--- config.mk ---
export PLATFORM = asap7
export DESIGN_NAME = key_scan
export DESIGN_NICKNAME = d
export VERILOG_FILES = /design/src/rtl/key_scan.sv
export SDC_FILE = /design/constraint.sdc
export NUM_CORES = 1
export LEC_CHECK = 0
export BUFFER_PORTS_ARGS = -buffer_cell BUFx2_ASAP7_75t_R
export CORE_UTILIZATION = 54
export CORNER = TC
export CTS_BUF_LIST = BUFx16f_ASAP7_75t_R
export DETAILED_ROUTE_END_ITERATION = 12
export PLACE_DENSITY_LB_ADDON = 0.2
export SLEW_MARGIN = 20
export SYNTH_ARGS = -nofsm -noshare
export SYNTH_HDL_FRONTEND = slang
export SYNTH_SLANG_ARGS = --single-unit
--- constraint.sdc ---
# times in ps, capacitances in fF
create_clock -name clk -period 320 [get_ports clk]
set_input_delay 16 -clock clk [delete_from_list [all_inputs] [get_ports clk]]
set_output_delay 16 -clock clk [all_outputs]
set_load 1 [all_outputs]
--- src/rtl/key_scan.sv ---
// 4x4 keypad scanner: walks an active-low column strobe, samples synchronized rows,
// and publishes a 16-key active-low snapshot plus a new-press event once per frame.
module key_scan #(
  parameter int SCAN_DIV = 50_000
) (
  input  logic        clk,
  input  logic        rstn,
  input  logic        scan_en,
  input  logic [3:0]  row_in,
  output logic [3:0]  col_out,
  output logic [15:0] key_out,
  output logic        frame_done,
  output logic        key_evt,
  output logic [3:0]  key_code
);

  localparam int CNT_W = (SCAN_DIV > 1) ? $clog2(SCAN_DIV) : 1;

  logic [3:0]       row_p0;
  logic [3:0]       row_p1;
  logic [CNT_W-1:0] cnt;
  logic [1:0]       col;
  logic [11:0]      frame_buf;

  logic             slot_end;
  logic [15:0]      frame_new;
  logic [15:0]      new_press;

  function automatic logic [3:0] lowest_idx(input logic [15:0] mask);
    lowest_idx = 4'h0;
    for (int i = 15; i >= 0; i--) begin
      if (mask[i]) lowest_idx = 4'(i);
    end
  endfunction

  assign slot_end  = (cnt == CNT_W'(SCAN_DIV - 1));
  assign frame_new = {row_p1, frame_buf};
  assign new_press = key_out & ~frame_new;

  // Stage p0/p1: two-flop synchronizer for the asynchronous row pins
  always_ff @(posedge clk or negedge rstn) begin
    if (!rstn) begin
      row_p0 <= 4'b1111;
      row_p1 <= 4'b1111;
    end else begin
      row_p0 <= row_in;
      row_p1 <= row_p0;
    end
  end

  // Scan sequencer, column buffer and frame commit
  always_ff @(posedge clk or negedge rstn) begin
    if (!rstn) begin
      cnt        <= '0;
      col        <= 2'd0;
      col_out    <= 4'b1111;
      frame_buf  <= 12'hfff;
      key_out    <= 16'hffff;
      frame_done <= 1'b0;
      key_evt    <= 1'b0;
      key_code   <= 4'h0;
    end else begin
      frame_done <= 1'b0;
      key_evt    <= 1'b0;
      if (!scan_en) begin
        cnt       <= '0;
        col       <= 2'd0;
        col_out   <= 4'b1111;
        frame_buf <= 12'hfff;
      end else begin
        col_out <= ~(4'b0001 << col);
        if (slot_end) begin
          cnt <= '0;
          col <= col + 2'd1;
          case (col)
            2'd0:    frame_buf[3:0]  <= row_p1;
            2'd1:    frame_buf[7:4]  <= row_p1;
            2'd2:    frame_buf[11:8] <= row_p1;
            default: begin
              // Last column: its rows go straight into the snapshot
              key_out    <= frame_new;
              frame_done <= 1'b1;
              if (new_press != 16'h0000) begin
                key_evt  <= 1'b1;
                key_code <= lowest_idx(new_press);
              end
            end
          endcase
        end else begin
          cnt <= cnt + CNT_W'(1);
        end
      end
    end
  end

endmodule
## Yosys cells after proc, flatten, opt, wreduce, memory -nomap -nowiden

Cells that the tools add are included.

| storage, ports and cells | value |
|---|---|
| register bits after elaboration | 64 |
| bits of input ports | 7 |
| output and inout port bits | 26 |

| cells by class | value |
|---|---|
| add/sub/neg operators | 2 |
| equal/unequal tests | 7 |
| shifts and indexed selects | 1 |
| mux-type cells | 33 |
| bitwise operators | 4 |
| reductions and logical operators | 8 |

Operators by type and width:

| kind | number |
|---|---|
| $mux 4 | 20 |
| $mux 16 | 2 |
| $mux 12 | 2 |
| $add 16x1->16 const B | 1 |
| $and 16x16->16 | 1 |
| $eq 16x16->1 const B | 1 |
| $not 16->16 | 1 |
| $reduce_bool 16->1 | 1 |
| $ne 2x1->1 const B | 4 |
| $mux 1 | 7 |
| $reduce_and 2->1 | 3 |
| $mux 2 | 2 |
| $not 4->4 | 1 |
| $reduce_and 4->1 | 1 |
| $shl 1x2->4 const A | 1 |
| $reduce_and 3->1 | 1 |
| $reduce_or 3->1 | 1 |
| $add 2x1->2 const B | 1 |
| $eq 2x1->1 const B | 1 |
| $eq 2x2->1 const B | 1 |
| $logic_not 2->1 | 1 |
| $not 1->1 | 1 |

## Logic depth before layout (Yosys ltp)

| depth | value |
|---|---|
| word-level depth | 18 |
| depth in mapped cells | 9 |
| mapped depth without buffers | 6 |

## Worst setup path before layout

OpenSTA, ideal clock, no wires.

| path | value |
|---|---|
| kind | flip-flop to flip-flop |
| from | reg cnt[1] |
| to | reg cnt[15] |
| setup time | 18.6 ps |
| arrival time | 307.2 ps |
| data required time | 301.4 ps |
| slack | -5.7 ps |
| stages on the path, launching flop included | 7 |
| buffers on the path | 0 |
| clock period less this slack | 325.7 ps |
| path through | DFFASRHQNx1 OR5x1 OR4x1 OR3x1 OR3x1 XNOR2x1 AND2x4 |

| between the ends | value |
|---|---|
| cells in the longest elaborated chain, start to end | 3 |
| elaborated cells between the ends (all ways) | 4 |
| those cells by class | add/sub: 1; eq/ne: 1; mux: 2 |

RTL lines:

| item | RTL line | RTL |
|---|---|---|
| start, declared | 21 | `logic [CNT_W-1:0] cnt;` |
| start signal, assigned | 90 | `cnt <= cnt + CNT_W'(1);` |
| $add 16x1->16 / $eq 16x16->1 (equally long branches) | 90, 36 |  |
| $mux 16 (*) | 72 | `if (slot_end) begin` |
| $mux 16 (*) | 65 | `if (!scan_en) begin` |

Every way passes the cells marked *; elsewhere a longest branch is shown, timed or not.
A chain may end at the register's enable or synchronous reset.

## Worst setup path after layout

Ends and elaborated chain as after synthesis.

==> run metrics <==
reg-to-reg setup timing slack 7 ps; CTS tree done; post-synthesis cell type count 34; dpl hpwl 609 µm; Synth Area per Inst 0.150 µm²; worst path arrival time 340 ps; total number of vias 3193; largest net degree at the start of global routing 36; vias in the first global route 2956; share of flip-flops with an asynchronous set or reset 1.00; Reg clk slew, reported paths 11 ps; all-layer global routing usage 0.0844; max-slew violation count 0; Clock Sinks 64; fillers 420; wl on M2 283 µm; power share of the combinational group 0.057; Die W 11.2 µm; CP required 347 ps; # diodes 0; Setup Crit Path Kind reg -> reg; Hold WC Path Type in -> async; reg2reg end cnt[15]; simple-gate share of the synthesized area 0.223; ys flop type DFFASRHQNx1; switching part of the total 0.255; number of synthesized register bits 64; Slew @ Worst Pin 127 ps; DR vias/cell 6.39; core area 81.3 µm²; Pint 0.371 mW; Syn-to-layout area delta 26.4%; Cells after DPL 474; Net Sw Power 0.127 mW; Die Footprint 125 µm²; worst r2r src cnt[1]; H-Tree Depth 3; Setup crit start kind flop; post-synthesis adder-cell area fraction 0; drt drc 0; Post-DRT Antenna Nets 0; CTS max path bufs 2; final WL 811 µm; final net count 436; crit path time final 313 ps; share of cells above drive strength 1 0.281; Die Y 11.2 µm; 1st-iter DRT viols 57; # setup viols final 0; Mapped Cells 305; commonest cells in the netlist DFFASRHQNx1 (64), INVx1 (51), NAND2x1 (32); CTS Buf Count 9; number of max-cap violations 0; M4 routed WL 63 µm; Compound-Gate Fraction of Synth Area 0.162; RSZ-0062 raised after global routing no; grt ovf 0; Fin. Hold Viols 0; global placer's final weighted congestion 0.542; skew final 4.07 ps; worst skew pair latency 47 ps; FP Rows 33; Final Non-Filler Cells 500; # port buffers 32; Initial Util 0.562; worst setup margin 7.06 ps; Max Fanout on Critical Path 4; Mapped Area 45.7 µm²; post-synth top area share 0.531; fmax 3.20 GHz; largest cells by area after synthesis DFFASRHQNx1 (53%), NAND2x1 (6.1%), INVx1 (4.9%); Worst setup EP type flop; P_leak 47.0 nW; reg2reg path depth 6; status finished clean; XOR/XNOR Fraction of Synth Area 0.0144; most frequent cell after synthesis DFFASRHQNx1; top routing layer used M5; Max-slew headroom 0.602; Max VDD drop 0.00498 V; Top Ports 33; Root Driver BUFx16f; 1st-pass router iterations 2; Seq/Total Area, Yosys 0.531; M3 wire length 442 µm; most area-hungry cell type in the Yosys netlist DFFASRHQNx1; crit share post-route 0.978; Clk pwr share 0.604; DP Worst Slack 11.2 ps; largest family of logic cells by synthesized area simple AND/OR/NAND/NOR gates; pwr dens 8630 nW/µm²; Flop pwr share 0.340; drt wl/cell 1.62 µm; Ys Warns 1; # resized after CTS 0; first-pass GRT wire length 1360 µm
==> sequential cells by signal, summed over array words and instances, names as in the netlist <==
name        cells
frame_done      1
key_evt         1
key_code        4
cnt            16
col             2
col_out         4
row_p1          4
frame_buf      12
key_out        16
row_p0          4
==> worst max path at each step <==
stage                     endpoint  slack (ps)    from  cells after the start
after floorplan            cnt[15]          -4  cnt[2]                      6
after global placement     cnt[15]          16  cnt[1]                      6
after detailed placement   cnt[15]          11  cnt[1]                      6
after CTS                  cnt[15]           5  cnt[1]                      6
after global routing       cnt[15]           2  cnt[1]                      6
final                      cnt[15]           7  cnt[1]                      6
==> power groups by stage <==
stage                     sequential [mW]  clock [mW]  combinational (mW)
after detailed placement            0.172           0              0.0261
after global routing                0.170       0.312              0.0301
after CTS                           0.169       0.303              0.0280
after global placement              0.172           0              0.0257
final                               0.169       0.301              0.0282
after floorplan                     0.172           0              0.0145
==> through the flow <==
step	setup TNS [ps]	hold slack, ps	cell area [µm²]	util	total power, mW
after floorplan	-4.03	-10.7	48.5	-	0.187
after global placement	0	21.4	53.8	0.661	0.198
after detailed placement	0	21.5	53.8	0.661	0.198
after CTS	0	4.51	57.7	0.710	0.501
after global routing	0	4.46	57.8	0.711	0.511
final	0	5.75	57.8	0.711	0.499
==> critical path: stages, from the launching register on <==
cell,delay [ps]
DFFASRHQNx1,68
OR5x1,62
OR4x1,46
OR3x1,42
OR3x1,40
XNOR2x1,16
AND2x4,20
==> cell type report <==
class,instances,area (µm²),share of cell area
repair buffers,61,5.03,0.0870
multi-input cells,178,18.3,0.316
tie cells,64,2.80,0.0484
clock buffers,9,2.89,0.0499
inverters,51,2.23,0.0386
flip-flops and latches,64,24.3,0.420
clock inverters,7,0.394,0.00681
well taps,66,1.92,0.0333
==> routing by layer <==
| layer | global-route usage | vias up |
|---|---|---|
| M1 | - | 1207 |
| M2 | 0.178 | 1789 |
| M3 | 0.183 | 173 |
| M4 | 0.0250 | 24 |
| M5 | 0.0246 | 0 |
| M6 | 0 | 0 |
| M7 | 0 | - |
==> kinds of logic (layout without fill, tap and decap cells) <==
family	Yosys count	after routing
and+or+nand+nor	111	111
other	1	64
xor gates and xnor gates	4	4
DFF	64	64
AOI/OAI and AO/OA	63	63
buffers and inverters	62	128
==> placed cells by master, fill, tap and decap left out, types with 8 or more instances in the layout <==
cell type and n:
AND2x2 12, BUFx16f 9, BUFx3 15, OR3x1 10, INVx1 53, OA21x2 20
OR4x1 8, AOI21x1 12, NAND2x1 32, BUFx2 41, AND3x1 25, DFFASRHQNx1 64
TIEHIx1 64, AND4x1 8
==> what timing repair did <==
| action | CTS | global route |
|---|---|---|
| endpoints found under the hold margin | 8 | 0 |
| hold buffers | 9 | 0 |
| setup endpoints to repair | 0 | 1 |
| setup buffers | 0 | 1 |
Note: power is estimated with default switching activity, not from simulation.
